File: config.mk
export PLATFORM = ihp-sg13g2
export DESIGN_NAME = input_conditioner
export DESIGN_NICKNAME = d
export VERILOG_FILES = /design/src/rtl/a3213_pkg.sv /design/src/rtl/debounce_chan.sv /design/src/rtl/input_conditioner.sv
export SDC_FILE = /design/constraint.sdc
export NUM_CORES = 1
export LEC_CHECK = 0
export BUFFER_PORTS_ARGS = -buffer_cell sg13g2_buf_2
export CAP_MARGIN = 20
export CORE_MARGIN = 20
export CORE_UTILIZATION = 40
export CTS_CLUSTER_SIZE = 6
export DETAILED_ROUTE_END_ITERATION = 8
export GPL_TIMING_DRIVEN = 0
export PLACE_DENSITY_LB_ADDON = 0.25
export SYNTH_ARGS = -nofsm -noshare
export SYNTH_HDL_FRONTEND = slang
export SYNTH_SLANG_ARGS = --single-unit
export TNS_END_PERCENT = 30
File: constraint.sdc
create_clock -name sysclk -period 1.2 [get_ports sysclk]
set_clock_uncertainty 0.1 [all_clocks]
set_input_delay 0.3 -clock sysclk [delete_from_list [all_inputs] [get_ports sysclk]]
set_output_delay 0.3 -clock sysclk [all_outputs]
set_load 0.02 [all_outputs]
File: src/rtl/a3213_pkg.sv
// -----------------------------------------------------------------------------
// a3213_pkg
// Shared constants for the input conditioning front end.
//   NUM_SW           number of board slide switches (sw1..sw4)
//   NUM_CHAN         debounced channels: switches + write button + auto switch
//   DEBOUNCE_DEFAULT stable cycles needed before a new level is accepted (5 ms)
//   SYSCLK_HZ        system clock frequency the default debounce time assumes
// -----------------------------------------------------------------------------
package a3213_pkg;

  localparam int NUM_SW           = 4;
  localparam int NUM_CHAN         = NUM_SW + 2;
  localparam int DEBOUNCE_DEFAULT = 250000;
  localparam int SYSCLK_HZ        = 50_000_000;

  // Channel positions inside the packed raw/level vectors of the top level.
  localparam int CH_WRITE = NUM_SW;
  localparam int CH_AUTO  = NUM_SW + 1;

endpackage : a3213_pkg

File: src/rtl/debounce_chan.sv
// -----------------------------------------------------------------------------
// debounce_chan
// One input channel: 2-flop synchroniser followed by a counter-based debouncer.
// A new level is accepted only after the synchronised input has differed from
// the current stable level for DEBOUNCE_CYCLES consecutive cycles.
// Ports:
//   sysclk  in  1  system clock (rising edge)
//   reset   in  1  synchronous, active-high reset
//   raw     in  1  asynchronous raw input
//   level   out 1  debounced level (the stable register itself)
// -----------------------------------------------------------------------------
module debounce_chan #(
  parameter int DEBOUNCE_CYCLES = 250000,
  parameter int CNT_W           = 18
) (
  input  logic sysclk,
  input  logic reset,
  input  logic raw,
  output logic level
);

  localparam logic [CNT_W-1:0] CNT_LAST = CNT_W'(DEBOUNCE_CYCLES - 1);

  logic             r_s1;
  logic             r_s2;
  logic             r_stable;
  logic [CNT_W-1:0] r_cnt;

  always_ff @(posedge sysclk) begin
    if (reset) begin
      r_s1     <= 1'b0;
      r_s2     <= 1'b0;
      r_stable <= 1'b0;
      r_cnt    <= '0;
    end else begin
      r_s1 <= raw;
      r_s2 <= r_s1;
      if (r_s2 == r_stable) begin
        // Any return to the stable level throws away the partial count.
        r_cnt <= '0;
      end else if (r_cnt == CNT_LAST) begin
        r_stable <= r_s2;
        r_cnt    <= '0;
      end else begin
        // Cannot pass CNT_LAST: the branch above always catches it first.
        r_cnt <= r_cnt + 1'b1;
      end
    end
  end

  assign level = r_stable;

endmodule : debounce_chan

File: src/rtl/input_conditioner.sv
// -----------------------------------------------------------------------------
// input_conditioner
// Front end for the control block: debounces sw1..sw4, write and auto, and
// produces single-cycle write press/release pulses plus a switch word captured
// at every write press.
// Ports:
//   sysclk       in  1  system clock, all flops on its rising edge
//   reset        in  1  synchronous, active-high reset
//   sw_raw       in  4  raw switches (bit0 = sw1)
//   write_raw    in  1  raw write pushbutton, active-high
//   auto_raw     in  1  raw auto-mode switch
//   sw           out 4  debounced switch levels
//   sw_latched   out 4  debounced sw captured when write_pulse asserts
//   write_lvl    out 1  debounced write level
//   write_pulse  out 1  one-cycle pulse, cycle after write_lvl rises
//   write_rel    out 1  one-cycle pulse, cycle after write_lvl falls
//   auto_lvl     out 1  debounced auto level
// -----------------------------------------------------------------------------
module input_conditioner
  import a3213_pkg::*;
#(
  parameter int DEBOUNCE_CYCLES = DEBOUNCE_DEFAULT,
  parameter int CNT_W           = 18
) (
  input  logic              sysclk,
  input  logic              reset,
  input  logic [NUM_SW-1:0] sw_raw,
  input  logic              write_raw,
  input  logic              auto_raw,
  output logic [NUM_SW-1:0] sw,
  output logic [NUM_SW-1:0] sw_latched,
  output logic              write_lvl,
  output logic              write_pulse,
  output logic              write_rel,
  output logic              auto_lvl
);

  logic [NUM_CHAN-1:0] w_raw;
  logic [NUM_CHAN-1:0] w_level;
  logic                w_write_rise;
  logic                w_write_fall;

  logic                r_write_prev;
  logic                r_write_pulse;
  logic                r_write_rel;
  logic [NUM_SW-1:0]   r_sw_latched;

  assign w_raw = {auto_raw, write_raw, sw_raw};

  for (genvar g = 0; g < NUM_CHAN; g++) begin : g_chan
    debounce_chan #(
      .DEBOUNCE_CYCLES (DEBOUNCE_CYCLES),
      .CNT_W           (CNT_W)
    ) u_chan (
      .sysclk (sysclk),
      .reset  (reset),
      .raw    (w_raw[g]),
      .level  (w_level[g])
    );
  end

  // r_write_prev trails the stable write level by one cycle, so a difference
  // between the two marks the cycle right after an accepted change.
  assign w_write_rise =  w_level[CH_WRITE] & ~r_write_prev;
  assign w_write_fall = ~w_level[CH_WRITE] &  r_write_prev;

  always_ff @(posedge sysclk) begin
    if (reset) begin
      r_write_prev  <= 1'b0;
      r_write_pulse <= 1'b0;
      r_write_rel   <= 1'b0;
      r_sw_latched  <= '0;
    end else begin
      r_write_prev  <= w_level[CH_WRITE];
      r_write_pulse <= w_write_rise;
      r_write_rel   <= w_write_fall;
      // Captured together with the pulse rising, from the debounced switches,
      // so a switch accepted on the same edge as the press is included.
      if (w_write_rise) begin
        r_sw_latched <= w_level[NUM_SW-1:0];
      end
    end
  end

  assign sw          = w_level[NUM_SW-1:0];
  assign write_lvl   = w_level[CH_WRITE];
  assign auto_lvl    = w_level[CH_AUTO];
  assign write_pulse = r_write_pulse;
  assign write_rel   = r_write_rel;
  assign sw_latched  = r_sw_latched;

endmodule : input_conditioner

# After elaboration in Yosys (flattened, before gate mapping)
# Index checks and enable logic that the tools add are counted.
# W data, S select, Z words.
[totals]
regBits = 133
input_bits = 8
output_inout_bits = 12
word_cells = 68
[classes]
addsub = 6
eq_ne = 12
bitwise_logic = 10
n_reduce_logical = 12
[op_table]
columns = ["op", "count"]
rows = [
  ["$add A18 B1 Y18 const B", 6],
  ["$eq A18 B18 Y1 const B", 6],
  ["$reduce_or A3 Y1", 6],
  ["$reduce_and A2 Y1", 6],
  ["$not A1 Y1", 8],
  ["$eq A1 B1 Y1", 6],
  ["$and A1 B1 Y1", 2],
]

# Logic depth before layout (Yosys ltp)
[logic_depth]
depth_word = 3
depth_mapped = 7
mapped_depth_nobuf = 4

# By module
# From an unflattened synthesis, not the netlist that was laid out.
[hier_totals]
hier_cells = 710
area_unflattened_um2 = 12677.0
[by_module_without_submodules]
columns = ["module", "instances", "cells_each", "area_per_inst_um2"]
rows = [
  ["debounce_chan", 6, 114, 2021.2],
  ["input_conditioner", 1, 26, 549.8],
]

# Least setup slack after synthesis
# OpenSTA, ideal clock, no wires.
[synth_path]
kind = "flip-flop to flip-flop"
from = "register g_chan[2].u_chan.r_cnt[0]"
to = "register g_chan[2].u_chan.r_cnt[16]"
t_arrival_ps = 1031
t_required_ps = 962
slack_ps = -70
stages_incl_launch_ff = 6
path_buffers = 1
period_less_slack_ps = 1270
cell_sequence = "dfrbpq_1 > nand4_1 > buf_2 > nor4_1 > mux2_1 > nor4_1"
[synth_between]
elab_chain_cells = 2
word_cells_on_any_way = 3
cone_classes = "1 x add/sub; 1 x eq/ne; 1 x reduce/logical"
[synth_lines]
columns = ["item", "line", "rtl"]
rows = [
  ["start: declaration", "debounce_chan.sv:27", "logic [CNT_W-1:0] r_cnt;"],
  ["start signal: assignment", "debounce_chan.sv:46", "r_cnt <= r_cnt + 1'b1;"],
  ["parallel branches: the longest is 2 deep, another holds $add A18 B1 Y18", "n/a", ""],
]
# Several ways; the timed one is not identified.
# A chain may end at the register's enable or synchronous reset.

# Worst setup path after layout
[layout_path]
from = "register g_chan[5].u_chan.r_cnt[7]"
to = "register g_chan[5].u_chan.r_stable"
[layout_between]
elab_chain_cells = 2
[layout_lines]
columns = ["item", "line", "rtl"]
rows = [
  ["start: declaration", "debounce_chan.sv:27", ""],
  ["start signal: assignment", "debounce_chan.sv:46", ""],
  ["$eq A18 B18 Y1", "debounce_chan.sv:41", "end else if (r_cnt == CNT_LAST) begin"],
  ["$reduce_and A2 Y1 (no line)", "n/a", ""],
  ["end signal: assignment", "debounce_chan.sv:42", "r_stable <= r_s2;"],
  ["end: declaration", "debounce_chan.sv:26", "logic r_stable;"],
]
# No other way between the ends.

==> impl_metrics.tcl <==
set metrics [dict create \
    utilization 0.5750 \
    setup_slack_ps -93.34 \
    drtPass1Iterations 4 \
    die_h_um 215.0 \
    yosys_register_bits 133 \
    hp-class "register to register" \
    gr-total-overflow 0 \
    p_per_area_nw_per_um2 688.0 \
    synth_seq_area_share 0.5317 \
    layout_common_cells "tiehi (133), buf_1 (80), xnor2_1 (73)" \
    gp_congestion 0.4636 \
    fin_cells 996 \
    power.total_mw 11.76 \
    drive_gt1_frac 0.2851 \
    syn_inst 675 \
    end_kind "register" \
    multiInputGateArea_um2 5483 \
    violations "fanout limit, setup timing" \
    wl_metal2_mm 12.37 \
    required_ps 1350 \
    grt_pass1_wl_mm 31.66 \
    path_class "register to register" \
    min_period_ps 1293 \
    setup_violations 30 \
    cts.sinks 133 \
    syn_area_um2 12250 \
    vias 5287 \
    p_sw_frac 0.1447 \
    clk_path_buf_depth 3 \
    placedCellCount 857 \
    final_common_cell "tiehi" \
    r2r-end "g_chan[5].u_chan.level" \
    rsz0062_at_grt "true" \
    synth_area_leaders "dfrbpq_1 (53%), xnor2_1 (8.6%), nor3_1 (6.8%), nor4_1 (3.7%), mux2_1 (3.6%)" \
    critPathLaunchType "register" \
    rows 45 \
    first_global_vias 5261 \
    internal-power_mw 10.06 \
    drv_cap 0 \
    die_area_um2 46240 \
    core-area_um2 29720 \
    tightest_slew_ps 240.4 \
    drv_fanout 1 \
    via_per_inst 5.308 \
    antenna_found_initial 0 \
    htreeDepth 5 \
    relSlewSlack 0.9041 \
    io_buffers 18 \
    cts_tree "done" \
    nFillCells 1550 \
    path_clk_slew_ps 20 \
    cp_max_fo 5 \
    pwr-share-comb 0.012 \
    fin_setup_tns_ps -1142 \
    wl_metal3_mm 8.073 \
    start_util 0.4123 \
    r2r_slack_ps -90 \
    final_nets 1001 \
    antenna_cells 0 \
    num_io_pins 20 \
    drt_iter0_markers 252 \
    peakVddDrop_uv 8336 \
    r2r_start "g_chan[5].u_chan.r_cnt[7]" \
    grt_usage 0.05796 \
    yosysTopAreaCellShare 0.5317 \
    avgSynthCellArea_um2 18.15 \
    status "finished with violations" \
    die_x_um 215.0 \
    worstPathArrival_ps 1440 \
    area_delta_synth_final_pct 39.44 \
    crit_buf_inv 2 \
    critPathTopFamily "simple AND/OR/NAND/NOR gates" \
    drc_errors 0 \
    timing.fmax_mhz 773.2 \
    switchingPower_mw 1.701 \
    crit_slowest_cell "or4_1" \
    crit_chain "inv_1 -> or4_1 -> nor4_2 -> buf_2 -> mux2_1" \
    synth.distinct_cells 24 \
    seq_power_share 0.515 \
    grt_max_degree 17 \
    tap_cells 0 \
    clock-root-buffer "buf_8" \
    clock_latency_ps 370 \
    wire_per_inst_um 20.93 \
    yosys_warnings 1 \
    finalHoldViolations 0 \
    p_clk_frac 0.473 \
    cp_slowest_stage_delay_ps 230 \
    holdCritStartpoint "g_chan[2].u_chan.r_s1" \
    leakagePower_nw 901.1 \
    drv_slew 0 \
    regArea_um2 6633 \
    metal4_length_um 405 \
    fin_crit_sh 1.078 \
    cts_buffers 49 \
    totalWireLength_mm 20.85 \
    post-synth-top-area-cell "dfrbpq_1" \
    antenna_left 0 \
    hpwl_mm 12.74 \
    ff2ff_path_depth 5 \
    hold_path_end "g_chan[2].u_chan.r_s2" \
    hold_depth 1 \
]
[synth_stat cells, drive strengths merged]
cell / instances
a21oi: 4
dfrbpq: 133
or4: 7
mux2: 24
nor2b: 28
inv: 41
nand2: 23
nor4: 51
and4: 3
buf: 52
xor2: 21
xnor2: 73
nand4: 25
nand2b: 6
tiehi: 1
nand3: 27
nor3: 92
and3: 5
nor2: 51
and2: 8
[logic make-up after synthesis]
group / count (synthesis) / share of synthesized area
and+or+nand+nor: 326 / 0.2556
DFF: 133 / 0.5317
other: 1 / 0.0005922
xor gates and xnor gates: 94 / 0.1113
muxes: 24 / 0.03553
AOI/OAI and AO/OA: 4 / 0.002961
buffers and inverters: 93 / 0.06233
[flip-flops by register name (all words and copies together), names as in the netlist]
| signal | cells |
|---|---|
| g_chan.u_chan.r_cnt | 108 |
| g_chan.u_chan.level | 6 |
| g_chan.u_chan.r_s1 | 6 |
| g_chan.u_chan.r_s2 | 6 |
| sw_latched | 4 |
| r_write_prev | 1 |
| write_pulse | 1 |
| write_rel | 1 |
[through the flow]
step	area, um^2	setup WS [ps]	hold WS (ps)
after global routing	17090	-141.3	159.3
after CTS	16090	-41.72	155.6
after detailed placement	13630	-437.3	149.2
final	17090	-93.34	156.3
after floorplan	13230	-0.7444	146.4
after global placement	13400	-148.7	148.5
[worst reg2reg max path: stages, from the launching register on]
cell,delay (ps)
dfrbpq_2,210
inv_1,70
or4_1,230
nor4_2,220
buf_2,180
mux2_1,170
[worst max-delay path by stage]
stage,cells after the start,startpoint,endpoint,slack (ps)
6_report,5,g_chan[5].u_chan.r_cnt[7],g_chan[5].u_chan.level,-90
5_1_grt,5,g_chan[5].u_chan.r_cnt[7],g_chan[5].u_chan.level,-140
4_1_cts,6,g_chan[3].u_chan.r_cnt[6],g_chan[3].u_chan.r_cnt[16],-40
3_5_place_dp,8,g_chan[1].u_chan.r_cnt[0],g_chan[1].u_chan.r_cnt[9],-440
3_3_place_gp,5,g_chan[5].u_chan.r_cnt[0],g_chan[5].u_chan.r_cnt[17],-150
2_1_floorplan,5,g_chan[0].u_chan.r_cnt[0],g_chan[0].u_chan.r_cnt[16],-0.7
[power groups by stage]
stage / Combinational [mW] / Sequential [mW] / Clock, mW
after global routing: 0.166 / 6.05 / 5.88
after floorplan: 0.0887 / 6.09 / 0
final: 0.146 / 6.05 / 5.56
after CTS: 0.134 / 6.05 / 5.64
after detailed placement: 0.117 / 6.09 / 0
after global placement: 0.111 / 6.09 / 0
[final cells by class]
type | instances | area share
Tie cell | 133 | 0.05649
Timing Repair Buffer | 141 | 0.09652
Sequential cell | 133 | 0.3882
Clock inverter | 5 | 0.001593
Buffer | 46 | 0.03504
Clock buffer | 49 | 0.08802
Inverter | 41 | 0.01327
Multi-Input combinational cell | 448 | 0.3209
[per-layer routing]
layer   GRT usage  up-vias  part of all wire
Metal5          0        -                 0
Metal4          0        0             0.019
Metal3    0.08833       81              0.39
Metal2     0.1502     2282              0.59
Metal1          -     2924                 -
[what timing repair did]
| item | CTS | global route |
|---|---|---|
| hold buffers | 6 | 0 |
| pin swaps | 30 | 59 |
| setup buffers | 32 | 54 |
| resized for setup | 134 | 102 |
| hold endpoints to repair | 6 | 0 |
| setup endpoints to repair | 106 | 96 |
| cloned | 0 | 0 |
Power figures use the tool's default switching activity.
